===== src/rtl/wb_arbiter_2m.sv =====
// wb_arbiter_2m: two-master Wishbone arbiter in front of a single shared slave.
// Ownership is granted one cycle after a request is first seen and is held for
// as long as the owner keeps cyc asserted. A per-transfer wait counter forces
// an error termination when the slave does not respond within TIMEOUT_CYCLES.
module wb_arbiter_2m #(
   parameter int unsigned TIMEOUT_CYCLES = 15
) (
   input  logic        clk_i,
   input  logic        rst_ni,

   // master 0
   input  logic        m0_cyc_i,
   input  logic        m0_stb_i,
   input  logic        m0_we_i,
   input  logic [31:0] m0_adr_i,
   input  logic [31:0] m0_dat_i,
   input  logic [3:0]  m0_sel_i,
   output logic [31:0] m0_dat_o,
   output logic        m0_ack_o,
   output logic        m0_err_o,
   output logic        m0_rty_o,

   // master 1
   input  logic        m1_cyc_i,
   input  logic        m1_stb_i,
   input  logic        m1_we_i,
   input  logic [31:0] m1_adr_i,
   input  logic [31:0] m1_dat_i,
   input  logic [3:0]  m1_sel_i,
   output logic [31:0] m1_dat_o,
   output logic        m1_ack_o,
   output logic        m1_err_o,
   output logic        m1_rty_o,

   // shared slave
   output logic        s_cyc_o,
   output logic        s_stb_o,
   output logic        s_we_o,
   output logic [31:0] s_adr_o,
   output logic [31:0] s_dat_o,
   output logic [3:0]  s_sel_o,
   input  logic [31:0] s_dat_i,
   input  logic        s_ack_i,
   input  logic        s_err_i,
   input  logic        s_rty_i,

   // status
   output logic [1:0]  grant_o,
   output logic        timeout_o
);

   typedef enum logic [1:0] {
      ST_IDLE   = 2'd0,
      ST_OWN_M0 = 2'd1,
      ST_OWN_M1 = 2'd2
   } state_t;

   localparam logic [7:0] TIMEOUT_LIMIT = 8'(TIMEOUT_CYCLES);

   state_t      r_state;
   state_t      w_state_nxt;
   logic        r_prio;          // 0: M0 wins a tie in IDLE, 1: M1 wins
   logic        w_prio_nxt;
   logic [7:0]  r_wait_cnt;
   logic [7:0]  w_wait_cnt_nxt;

   logic        w_own0;
   logic        w_own1;
   logic        w_own_req;       // owner has cyc and stb asserted
   logic        w_slv_term;
   logic        w_cnt_hit;
   logic        w_force_err;

   // Decode ownership and the timeout condition from the registered state.
   always_comb begin
      w_own0     = (r_state == ST_OWN_M0);
      w_own1     = (r_state == ST_OWN_M1);
      w_own_req  = (w_own0 & m0_cyc_i & m0_stb_i) | (w_own1 & m1_cyc_i & m1_stb_i);
      w_slv_term = s_ack_i | s_err_i | s_rty_i;
      w_cnt_hit  = (r_wait_cnt == TIMEOUT_LIMIT);
      // A real slave termination in the timeout cycle takes precedence.
      w_force_err = w_own_req & w_cnt_hit & ~w_slv_term;
   end

   // State, priority pointer and wait counter registers.
   always_ff @(posedge clk_i or negedge rst_ni) begin
      if (!rst_ni) begin
         r_state    <= ST_IDLE;
         r_prio     <= 1'b0;
         r_wait_cnt <= '0;
      end else begin
         r_state    <= w_state_nxt;
         r_prio     <= w_prio_nxt;
         r_wait_cnt <= w_wait_cnt_nxt;
      end
   end

   // Next-state and priority logic: bus lock while cyc is held, direct handover.
   always_comb begin
      w_state_nxt = r_state;
      w_prio_nxt  = r_prio;
      unique case (r_state)
         ST_IDLE: begin
            if (m0_cyc_i && m1_cyc_i) begin
               w_state_nxt = r_prio ? ST_OWN_M1 : ST_OWN_M0;
            end else if (m0_cyc_i) begin
               w_state_nxt = ST_OWN_M0;
            end else if (m1_cyc_i) begin
               w_state_nxt = ST_OWN_M1;
            end
         end
         ST_OWN_M0: begin
            if (!m0_cyc_i) begin
               w_prio_nxt  = 1'b1;
               w_state_nxt = m1_cyc_i ? ST_OWN_M1 : ST_IDLE;
            end
         end
         ST_OWN_M1: begin
            if (!m1_cyc_i) begin
               w_prio_nxt  = 1'b0;
               w_state_nxt = m0_cyc_i ? ST_OWN_M0 : ST_IDLE;
            end
         end
         default: begin
            w_state_nxt = ST_IDLE;
         end
      endcase
   end

   // Wait counter: counts owner strobe cycles without a slave termination,
   // restarting after a forced error so it never passes the limit.
   always_comb begin
      if (!w_own_req || w_slv_term || w_cnt_hit) begin
         w_wait_cnt_nxt = '0;
      end else begin
         w_wait_cnt_nxt = r_wait_cnt + 8'd1;
      end
   end

   // Output mux: route the owner to the slave and slave responses to the owner.
   always_comb begin
      s_cyc_o   = 1'b0;
      s_stb_o   = 1'b0;
      s_we_o    = 1'b0;
      s_adr_o   = '0;
      s_dat_o   = '0;
      s_sel_o   = '0;
      m0_dat_o  = '0;
      m0_ack_o  = 1'b0;
      m0_err_o  = 1'b0;
      m0_rty_o  = 1'b0;
      m1_dat_o  = '0;
      m1_ack_o  = 1'b0;
      m1_err_o  = 1'b0;
      m1_rty_o  = 1'b0;
      grant_o   = {w_own1, w_own0};
      timeout_o = w_force_err;

      if (w_own0) begin
         s_cyc_o  = m0_cyc_i;
         s_stb_o  = m0_stb_i & ~w_force_err;
         s_we_o   = m0_we_i;
         s_adr_o  = m0_adr_i;
         s_dat_o  = m0_dat_i;
         s_sel_o  = m0_sel_i;
         m0_dat_o = s_dat_i;
         m0_ack_o = s_ack_i;
         m0_err_o = s_err_i | w_force_err;
         m0_rty_o = s_rty_i;
      end else if (w_own1) begin
         s_cyc_o  = m1_cyc_i;
         s_stb_o  = m1_stb_i & ~w_force_err;
         s_we_o   = m1_we_i;
         s_adr_o  = m1_adr_i;
         s_dat_o  = m1_dat_i;
         s_sel_o  = m1_sel_i;
         m1_dat_o = s_dat_i;
         m1_ack_o = s_ack_i;
         m1_err_o = s_err_i | w_force_err;
         m1_rty_o = s_rty_i;
      end
   end

endmodule


===== config.mk =====
export PLATFORM = asap7
export DESIGN_NAME = wb_arbiter_2m
export DESIGN_NICKNAME = d
export VERILOG_FILES = /design/src/rtl/wb_arbiter_2m.sv
export SDC_FILE = /design/constraint.sdc
export NUM_CORES = 1
export LEC_CHECK = 0
export BUFFER_PORTS_ARGS = -buffer_cell BUFx2_ASAP7_75t_R
export CAP_MARGIN = 20
export CELL_PAD_IN_SITES_DETAIL_PLACEMENT = 0
export CELL_PAD_IN_SITES_GLOBAL_PLACEMENT = 2
export CORE_ASPECT_RATIO = 0.75
export CORE_UTILIZATION = 13
export CORNER = TC
export CTS_CLUSTER_SIZE = 12
export DETAILED_ROUTE_END_ITERATION = 16
export PLACE_DENSITY_LB_ADDON = 0.1
export SYNTH_ARGS = -nofsm -noshare
export SYNTH_HDL_FRONTEND = slang
export SYNTH_SLANG_ARGS = --single-unit

===== constraint.sdc =====
# times in ps, capacitances in fF
create_clock -name clk_i -period 230 [get_ports clk_i]
set_input_delay 11.5 -clock clk_i [delete_from_list [all_inputs] [get_ports clk_i]]
set_output_delay 11.5 -clock clk_i [all_outputs]
set_load 1 [all_outputs]

# Yosys cells after proc, flatten, opt, wreduce, memory -nomap -nowiden
# Index checks and enable logic that the tools add are counted.
[word_totals]
ff_bits = 11
latch_bits = 0
mem_bits_rw = 0
mem_bits_ro = 0
wordCells = 69
mem_count = 0
[classes]
add_sub_neg = 1
n_mul = 0
div = 0
n_lt_le_gt_ge = 0
eq_ne = 6
n_shift = 0
n_mux = 37
n_bitwise = 14
n_reduce_logical = 8
[op_table]
columns = ["op", "n"]
rows = [
  ["32-bit two-way mux", 7],
  ["1-bit two-way mux", 18],
  ["2-bit two-way mux", 7],
  ["8-bit by 1-bit adder with 8-bit output (second input constant)", 1],
  ["1-bit AND", 8],
  ["8-bit by 4-bit == test with 1-bit output (second input constant)", 1],
  ["4-bit two-way mux", 2],
  ["8-bit two-way mux", 1],
  ["2-bit case mux with 3 select lines", 1],
  ["3-bit AND reduction", 2],
  ["2-bit != test (second input constant)", 2],
  ["4-bit != test (second input constant)", 1],
  ["1-bit OR", 4],
  ["2-bit by 1-bit == test with 1-bit output (second input constant)", 1],
  ["2-bit == test (second input constant)", 1],
  ["2-bit logical NOT", 1],
  ["1-bit logical OR", 2],
  ["1-bit inverter", 2],
  ["1-bit case mux with 2 select lines", 1],
  ["2-bit nonzero test", 1],
  ["1-bit logical AND", 1],
  ["1-bit logical NOT", 1],
]

# Depth between registers and ports, before layout
# Gate-level depths: netlist of the first run.
[logic_depth]
ltp_word = 10
ltp_mapped = 5
mapped_depth_nobuf = 4

# Least setup slack after synthesis of the first run
# No wires, ideal clock.
[synth_path]
kind = "register to register"
startpoint = "register r_wait_cnt[0]"
endpoint = "register r_wait_cnt[1]"
setup_time_ps = 8.1
t_arrival_ps = 240.7
t_required_ps = 221.9
path_slack_ps = -18.8
path_stages_with_launch = 5
n_path_buf = 0
synth_period_minus_slack_ps = 248.8
cell_sequence = "DFFASRHQNx1 -> OR4x1 -> OR3x2 -> OA211x2 -> AND2x2"
[synth_via]
elab_chain_cells = 3
[synth_rtl]
columns = ["item", "line", "rtl"]
rows = [
  ["start, declared", "64", "logic [7:0] r_wait_cnt;"],
  ["start signal, assigned", "94", "r_wait_cnt <= w_wait_cnt_nxt;"],
  ["branches (longest 2 deep; another with 8-bit by 1-bit adder with 8-bit output)", "n/a", ""],
  ["8-bit two-way mux (*)", "133", "if (!w_own_req || w_slv_term || w_cnt_hit) begin"],
  ["named net w_wait_cnt_nxt[1]", "65", "logic [7:0] w_wait_cnt_nxt;"],
]
# Mark *: on every way through the listed nets, which the timed path passes.
# A chain may end at the register's enable or synchronous reset.

# Final worst setup path of the first run
[layout_path]
startpoint = "register r_wait_cnt[0]"
endpoint = "output m1_err_o"
[layout_via]
elab_chain_cells = 6
[layout_rtl]
columns = ["item", "line", "rtl"]
rows = [
  ["8-bit by 4-bit == test with 1-bit output", "80", "w_cnt_hit = (r_wait_cnt == TIMEOUT_LIMIT);"],
  ["1-bit AND (2 in series)", "82", "w_force_err = w_own_req & w_cnt_hit & ~w_slv_term;"],
  ["1-bit OR", "179", "m1_err_o = s_err_i | w_force_err;"],
  ["1-bit two-way mux", "170", "end else if (w_own1) begin"],
  ["1-bit two-way mux", "159", "if (w_own0) begin"],
  ["end, declared", "32", "output logic m1_err_o,"],
]
# No other way between the ends.

==> impl_metrics.tcl, run 1 <==
set metrics [dict create \
    rsz0062_at_grt "yes" \
    synth-seq-cells 11 \
    drt_pass1_iterations 4 \
    drv_slew 0 \
    cp-end-kind "primary output" \
    h-tree-depth 1 \
    design.core.area_um2 201 \
    synth-adder-area-share_pct 0 \
    post-route-drc-count 0 \
    first_iter_violations 61 \
    wirelength_um 1890 \
    start_util_pct 13.3 \
    vias 4419 \
    grt-ovfl-total 0 \
    drive_above_1_share_pct 80.0 \
    ir_drop_mv 4.43 \
    yosysWarnings 1 \
    route.m4.wl_um 259 \
    synth_area_leader_cell "AO22x1" \
    synth-xor-area-share_pct 1.80 \
    grt_start_max_net_pins 39 \
    grt_pass1_vias 4039 \
    ctsLongestPathBuffers 2 \
    synth_top_cell_area_share_pct 34.3 \
    route.m3.wl_um 763 \
    cap_violations 0 \
    fillCellCount 1006 \
    portBuffers 322 \
    post-place-ws_ps -2.82 \
    p_leak_nw 75.5 \
    ys.flop_type "DFFASRHQNx1" \
    p_total_mw 0.887 \
    cp-start-kind "register" \
    grtUsageTotal_pct 7.79 \
    syn_avg_cell_area_um2 0.114 \
    synthCells 235 \
    grt_first_pass_wirelength_um 2560 \
    hold_class "input port to register" \
    synth_common_cells "AND3x1 (70), AO22x1 (70), BUFx2 (32)" \
    synth_cell_types 23 \
    wl_per_cell_um 2.72 \
    synthesis.area_um2 26.8 \
    numCtsBuffers 3 \
    seqCellArea_um2 4.17 \
    multi_input_area_um2 21.5 \
    clock_sinks 11 \
    post-route-util_pct 33.0 \
    clk_latency_ps 48 \
    max_freq_ghz 3.62 \
    cts-root-buf "BUFx4" \
    yosys.area_share.simple_pct 34.0 \
    cts_tree "built" \
    synth-seq-area-share_pct 15.6 \
    die_w_um 18.6 \
    die-area_um2 268 \
    vias_per_cell 6.35 \
    final_cells 696 \
    fp.dieH_um 14.4 \
    ant_nets 0 \
    relSlewSlack_pct 83.5 \
    place_congestion 0.555 \
    worstPathMaxFanout 4 \
    fin_ws_ps -45.9 \
    cp.arrival_ps 264 \
    worst_pin_slew_ps 52.9 \
    p_per_area_nw_per_um2 13400 \
    synth_comb_area_leader "compound AO/OA/AOI/OAI gates" \
    finalCritPeriodShare_pct 120 \
    numPlacedInstances 645 \
    nets 786 \
    wl_m2_um 678 \
    setup_viol 148 \
    hold_violations 0 \
    skew_ps 1.91 \
    io_pins 323 \
    status "finished with violations" \
    dp_hpwl_um 1410 \
    synth-compound-area-share_pct 39.3 \
    async_flop_share_pct 100 \
    path_class "register to primary output" \
    path_clk_slew_ps 15 \
    highest_layer "M5" \
    synthToLayoutAreaGrowth_pct 147 \
    fin_crit_ps 276 \
    ys_top_cells_by_area "AO22x1 (34%), AND3x1 (23%), DFFASRHQNx1 (16%)" \
    diodes 0 \
    worst_ep_required_time_ps 219 \
    violations "negative setup slack" \
    fp-row-count 45 \
]
[final timing paths]
check | cells past startpoint | start | endpoint | slack [ps]
max in group asynchronous | 4 | rst_ni | r_wait_cnt[1] | 203
worst min-delay path | 3 | m0_cyc_i | r_state[0] | 6
min in group asynchronous | 4 | rst_ni | r_wait_cnt[5] | 10
worst max-delay path | 5 | r_wait_cnt[0] | m1_err_o | -46
worst max register to register | 6 | r_wait_cnt[0] | r_wait_cnt[6] | -8
worst min register to register | 2 | r_wait_cnt[6] | r_wait_cnt[6] | 77
[kinds of logic (layout without fill, tap and decap cells)]
family,Yosys count,count (layout)
xor gates and xnor gates,3,3
other,1,11
buffers and inverters,35,395
DFF,11,11
and+or+nand+nor,102,103
AOI/OAI and AO/OA,83,83
[state kept, by name, indices dropped and copies added (netlist names)]
name and flops:
r_wait_cnt 8, r_prio 1, r_state 2
[metal layers]
layer / vias to the layer above / track usage (%)
M3: 404 / 13.7
M7: - / 0
M2: 2210 / 16.1
M6: 0 / 0
M5: 0 / 4.24
M1: 1640 / -
M4: 165 / 4.52
[through the flow]
stage | instance area, µm² | hold slack [ps] | TNS, ps
after floorplan | 27.2 | -9.66 | -86.4
after global placement | 53.1 | 16.8 | -4.53
after detailed placement | 53.1 | 16.8 | -9.26
after CTS | 63.0 | 3.82 | -3372
after global routing | 66.3 | 4.56 | -5446
final | 66.3 | 5.54 | -4155
[power by group]
part	internal, mW	switching (mW)
Clock	0.0277	0.0195
Sequential	0.0430	0.00455
Combinational	0.498	0.295
[final cells by class]
| type | count | area share, % |
|---|---|---|
| repair buffers | 388 | 55.7 |
| multi-input cells | 189 | 32.5 |
| flip-flops and latches | 11 | 6.29 |
| tie cells | 11 | 0.726 |
| clock buffers | 4 | 0.572 |
| well taps | 90 | 3.96 |
| inverters | 3 | 0.286 |
[cells in the final DEF, fill, tap and decap left out]
master	count
AND4x1	1
NOR2x2	1
AOI21x1	1
NAND2x1	8
XOR2x2	2
NOR2x1	1
AND3x1	70
OA21x2	2
AO22x1	1
TIEHIx1	11
OR2x2	2
OR3x1	4
AO22x2	69
AO21x1	5
AND2x6	1
AND3x2	4
DFFASRHQNx1	11
BUFx4	3
BUFx12f	22
BUFx2	184
INVx4	1
AND2x2	4
BUFx6f	30
OA211x2	1
OAI21x1	4
XNOR2x2	1
AND2x4	3
OR3x2	1
OR4x1	2
BUFx3	153
INVx1	1
NOR3x1	1
INVx2	1
[repair_timing]
| action | in CTS | in global routing |
|---|---|---|
| gates resized for setup | 227 | 102 |
| endpoints found under the hold margin | 13 | 0 |
| cloned | 19 | 3 |
| pin swaps | 35 | 42 |
| setup buffers | 13 | 10 |
| setup endpoints to repair | 149 | 151 |
| hold buffers | 5 | 0 |
[worst max-delay path, cell delays in order, from the launching register on]
cell	delay, ps
DFFASRHQNx1	62
OR4x1	45
OR3x2	40
OR3x1	32
OAI21x1	16
BUFx3	22
Note: power is estimated with default switching activity, not from simulation.
==> run 2, diff against run 1 <==
Settings changed: CTS_CLUSTER_SIZE 12 to 16, PLACE_DENSITY set to 0.84, PLACE_DENSITY_LB_ADDON 0.1 to unset.
==> run 2 against run 1 <==
  * The flow still finishes with violations (negative setup slack)
  * Worst hold slack improved by 0.47 ps
  * Via count rose by 4.0%
  * Routed wire length fell by 2.6%
  * Global-route usage fell by 0.41 points
  * Fmax fell by 0.97%
  * Final area fell by 5.4%
  * Clock power rose by 1%
  * First-iteration DRC count fell by 4.9%
  * Core utilization fell by 1.8 points
  * Largest power group unchanged
==> impl_metrics.tcl, run 2 (synthesis results as in run 1) <==
set metrics [dict create \
    p_leak_nw 66.9 \
    fp.dieH_um 14.4 \
    path_class "register to primary output" \
    cp.arrival_ps 267 \
    mostFrequentLayoutCell "BUFx2" \
    cp-end-kind "primary output" \
    final_area_um2 62.7 \
    first_iter_violations 58 \
    wirelength_um 1840 \
    fillCellCount 938 \
    p_int_mw 0.487 \
    cap_violations 0 \
    ir_drop_mv 4.13 \
    numCtsBuffers 3 \
    start_util_pct 13.3 \
    vias_per_cell 6.66 \
    largest_reg_flops 8 \
    post-route-drc-count 0 \
    skew_ps 1.64 \
    hold_violations 0 \
    cp-start-kind "register" \
    drive_above_1_share_pct 74.0 \
    largest-register "r_wait_cnt" \
    grt-ovfl-total 0 \
    status "finished with violations" \
    p_sw_share_pct 38.1 \
    fin_ws_ps -48.6 \
    die_w_um 18.6 \
    finalCritPeriodShare_pct 121 \
    placed_area_um2 53.1 \
    combinationalPowerShare_pct 87.8 \
    rsz0062_at_grt "yes" \
    dp_hpwl_um 1380 \
    relSlewSlack_pct 82.5 \
    cts_tree "built" \
    max_freq_ghz 3.59 \
    worst_pin_slew_ps 56.1 \
    ctsLongestPathBuffers 2 \
    die-area_um2 268 \
    grt_start_max_net_pins 35 \
    worst_ep_required_time_ps 219 \
    worstPathMaxFanout 7 \
    p_switching_mw 0.300 \
    wl_per_cell_um 2.67 \
    fin_crit_ps 279 \
    setup_viol 149 \
    clock_sinks 11 \
    cts-root-buf "BUFx4" \
    grt_first_pass_wirelength_um 2490 \
    synthToLayoutAreaGrowth_pct 134 \
    portBuffers 322 \
    violations "negative setup slack" \
    ant_nets 0 \
    io_pins 323 \
    final_cell_mix "BUFx2 (232), BUFx3 (116), AND3x1 (70), AO22x1 (35), AO22x2 (35)" \
    grt_pass1_vias 4316 \
    multi_input_area_um2 21.0 \
    path_clk_slew_ps 16 \
    post-place-ws_ps -7.68 \
    p_total_mw 0.786 \
    grtUsageTotal_pct 7.38 \
    clockPowerShare_pct 6.1 \
    place_congestion 0.567 \
    clk_latency_ps 48 \
    nets 780 \
    reg_top3 "r_wait_cnt (8), r_state (2), r_prio (1)" \
    hold_class "input port to register" \
    fp-row-count 45 \
    fin_tns_setup_ps -4606 \
    seqPwrFrac_pct 6.1 \
    p_per_area_nw_per_um2 12500 \
    vias 4596 \
    h-tree-depth 1 \
    diodes 0 \
    drt_pass1_iterations 3 \
    design.core.area_um2 201 \
    post-route-util_pct 31.2 \
    drv_slew 0 \
    seqCellArea_um2 4.17 \
]
-- run 2: power by group through the flow --
stage	registers [mW]	logic (mW)	clock network, mW
after floorplan	0.0487	0.256	0
after global placement	0.0485	0.483	0
after detailed placement	0.0488	0.485	0
after CTS	0.0484	0.620	0.0479
after global routing	0.0491	0.718	0.0499
final	0.0483	0.690	0.0477
-- run 2: layout make-up --
cell class,count,share of cell area (%)
Clock buffer,4,0.605
Inverter,3,0.256
Multi-Input combinational cell,189,33.5
Sequential cell,11,6.65
Tap cell,90,4.19
Tie cell,11,0.768
Timing Repair Buffer,382,54.0
-- run 2: path summary, 6_finish.rpt --
| path | start | to | slack [ps] | cells after the start |
|---|---|---|---|---|
| worst max-delay path | r_state[0] | s_stb_o | -49 | 6 |
| worst min-delay path | m0_cyc_i | r_state[0] | 6 | 3 |
| worst max register to register | r_wait_cnt[3] | r_wait_cnt[7] | -10 | 5 |
| worst min register to register | r_wait_cnt[6] | r_wait_cnt[6] | 78 | 2 |
| max in group asynchronous | rst_ni | r_wait_cnt[3] | 206 | 4 |
| min in group asynchronous | rst_ni | r_wait_cnt[4] | 8 | 4 |
-- run 2: per-stage QoR --
stage | cells | hold WS (ps)
floorplan | 245 | -9.66
global placement | 646 | 16.4
detailed placement | 646 | 16.6
CTS | 682 | 5.54
global route | 690 | 5.69
finish | 690 | 6.01
-- run 2: what timing repair did --
| action | CTS | global route |
|---|---|---|
| hold endpoints to repair | 13 | 0 |
| hold buffers | 5 | 0 |
| setup endpoints to repair | 149 | 153 |
| gates resized for setup | 120 | 93 |
| pin swaps | 13 | 25 |
| cloned | 15 | 4 |
| setup buffers | 13 | 6 |
-- run 2: worst max-delay path: stages, from the launching register on --
cell	delay (ps)
DFFASRHQNx1	72
BUFx3	32
AND2x6	29
BUFx3	23
AO22x1	25
OA21x2	18
BUFx3	18
-- run 2: routing by layer --
layer	wire [µm]	GRT usage (%)	vias to the layer above
M1	-	-	1628
M2	567	13.6	2308
M3	840	14.8	513
M4	297	4.49	147
M5	135	3.31	0
M6	0	0	0
M7	0	0	-
==> run 3, diff against run 2 <==
Settings changed: SETUP_SLACK_MARGIN set to 10.0.
==> run 3 against run 2 <==
  * The run still ends with negative setup slack unresolved
  * Sequential power fell by 2%
  * Die area did not move
  * Sequential share of layout area is 0.43 points lower
  * Sequential cell count unchanged
  * Clock power grew 3%
  * Core utilization increased by 2.2 points
  * Count of clock-buffer cells in the layout unchanged
  * First-iteration DRC count down 12%
  * Fmax increased by 0.84%
  * Critical endpoint unchanged
  * Largest power group unchanged
==> impl_metrics.tcl, run 3 (synthesis results as in run 1) <==
set metrics [dict create \
    status "finished with violations" \
    violations "negative setup slack" \
    nets 795 \
    holdPathStages 3 \
    grt_first_pass_wirelength_um 2480 \
    die_w_um 18.6 \
    vias 4554 \
    ir_drop_mv 4.64 \
    first_iter_violations 51 \
    mostFrequentLayoutCell "BUFx2" \
    grt_start_max_net_pins 35 \
    clk_latency_ps 49 \
    r2r_slack_ps -7 \
    grtUsageTotal_pct 7.26 \
    die-area_um2 268 \
    numCtsBuffers 3 \
    post-route-util_pct 33.4 \
    hp-start "m0_cyc_i" \
    fp.dieH_um 14.4 \
    skew_ps 2.61 \
    reg2reg_to "r_prio" \
    final_cell_mix "BUFx2 (212), BUFx3 (129), AND3x1 (70), AO22x2 (48), BUFx6f (30)" \
    worstPathMaxFanout 8 \
    drive_above_1_share_pct 76.7 \
    grt_pass1_vias 4346 \
    rsz0062_at_grt "yes" \
    drv_slew 0 \
    wirelength_um 1810 \
    hold_class "input port to register" \
    wl_per_cell_um 2.57 \
    cp.arrival_ps 265 \
    cp-end-kind "primary output" \
    largest-register "r_wait_cnt" \
    cts_tree "built" \
    h-tree-depth 1 \
    worst_pin_slew_ps 53.7 \
    relSlewSlack_pct 83.2 \
    whs_endpoint "r_state[0]" \
    design.core.area_um2 201 \
    vias_per_cell 6.46 \
    fin_ws_ps -46.3 \
    ant_nets 0 \
    cp-start-kind "register" \
    worst_ep_required_time_ps 219 \
    portBuffers 322 \
    grt-ovfl-total 0 \
    post-route-drc-count 0 \
    wl_m2_um 557 \
    finalCritPeriodShare_pct 120 \
    fp-row-count 45 \
    path_class "register to primary output" \
    io_pins 323 \
    fillCellCount 894 \
    r2r_start "r_state[0]" \
    reg_top3 "r_wait_cnt (8), r_state (2), r_prio (1)" \
    route.m3.wl_um 825 \
    setup_viol 147 \
    largest_reg_flops 8 \
    dp_hpwl_um 1330 \
    ctsLongestPathBuffers 2 \
    start_util_pct 13.3 \
    r2r.worst_path.cells 8 \
    fin_crit_ps 276 \
    drt_pass1_iterations 4 \
    post-place-ws_ps -0.537 \
    p_leak_nw 75.4 \
    hold_violations 0 \
    p_per_area_nw_per_um2 13400 \
    clock_sinks 11 \
    max_freq_ghz 3.62 \
    cap_violations 0 \
    path_clk_slew_ps 18 \
    diodes 0 \
    route.m4.wl_um 300 \
    place_congestion 0.572 \
    synthToLayoutAreaGrowth_pct 150 \
    cts-root-buf "BUFx4" \
]
-- run 3: worst max path at each step --
stage / startpoint / depth (start not counted) / to
2_1_floorplan: r_wait_cnt[0] / 4 / r_wait_cnt[1]
3_3_place_gp: r_wait_cnt[3] / 4 / r_wait_cnt[7]
3_5_place_dp: r_wait_cnt[2] / 4 / r_wait_cnt[1]
4_1_cts: r_state[1] / 7 / s_stb_o
5_1_grt: r_state[1] / 7 / s_stb_o
6_report: r_state[1] / 7 / s_stb_o
-- run 3: routing by layer --
metal	part of all wire (%)	global-route usage, %
M7	0	0
M6	0	0
M5	7.1	3.22
M3	46	14.7
M4	17	4.74
M2	31	13.0
-- run 3: power breakdown --
group | switching, mW | internal [mW]
clock | 0.0215 | 0.0277
combinational | 0.293 | 0.509
sequential | 0.00438 | 0.0430
total | 0.318 | 0.580
-- run 3: stage by stage --
step           setup TNS (ps)  hold WS, ps  power [mW]  cell area [µm²]  cells
6_report                -4738         2.67       0.898             67.0    705
5_1_grt                 -5891         4.46       0.931             67.0    705
4_1_cts                 -4110         4.68       0.806             63.0    691
3_5_place_dp           -0.638         17.2       0.543             53.7    648
3_3_place_gp            -1.94         16.5       0.542             53.7    648
2_1_floorplan           -86.4        -9.66       0.304             27.2    245
-- run 3: what timing repair did --
| action | CTS | global route |
|---|---|---|
| resized for setup | 178 | 94 |
| setup buffers | 20 | 13 |
| endpoints found under the setup margin | 152 | 154 |
| pin swaps | 21 | 21 |
| gates cloned | 15 | 6 |
| hold buffers | 5 | 0 |
| endpoints found under the hold margin | 13 | 0 |
-- run 3: area by class of cell --
type                    instances  area [µm²]  area share (%)
repair buffers                398        38.1            56.9
inverters                       3       0.146           0.218
tie cells                      11       0.481           0.718
multi-input cells             188        21.1            31.5
clock buffers                   4       0.379           0.566
flip-flops and latches         11        4.17            6.22
well taps                      90        2.62            3.92
-- run 3: worst max-delay path, stage by stage, from the launching register on --
cell and delay, ps:
DFFASRHQNx1 62, INVx1 16, BUFx6f 20, AND2x6 32, BUFx12f 23, AO22x2 22, OA21x2 21, BUFx3 17
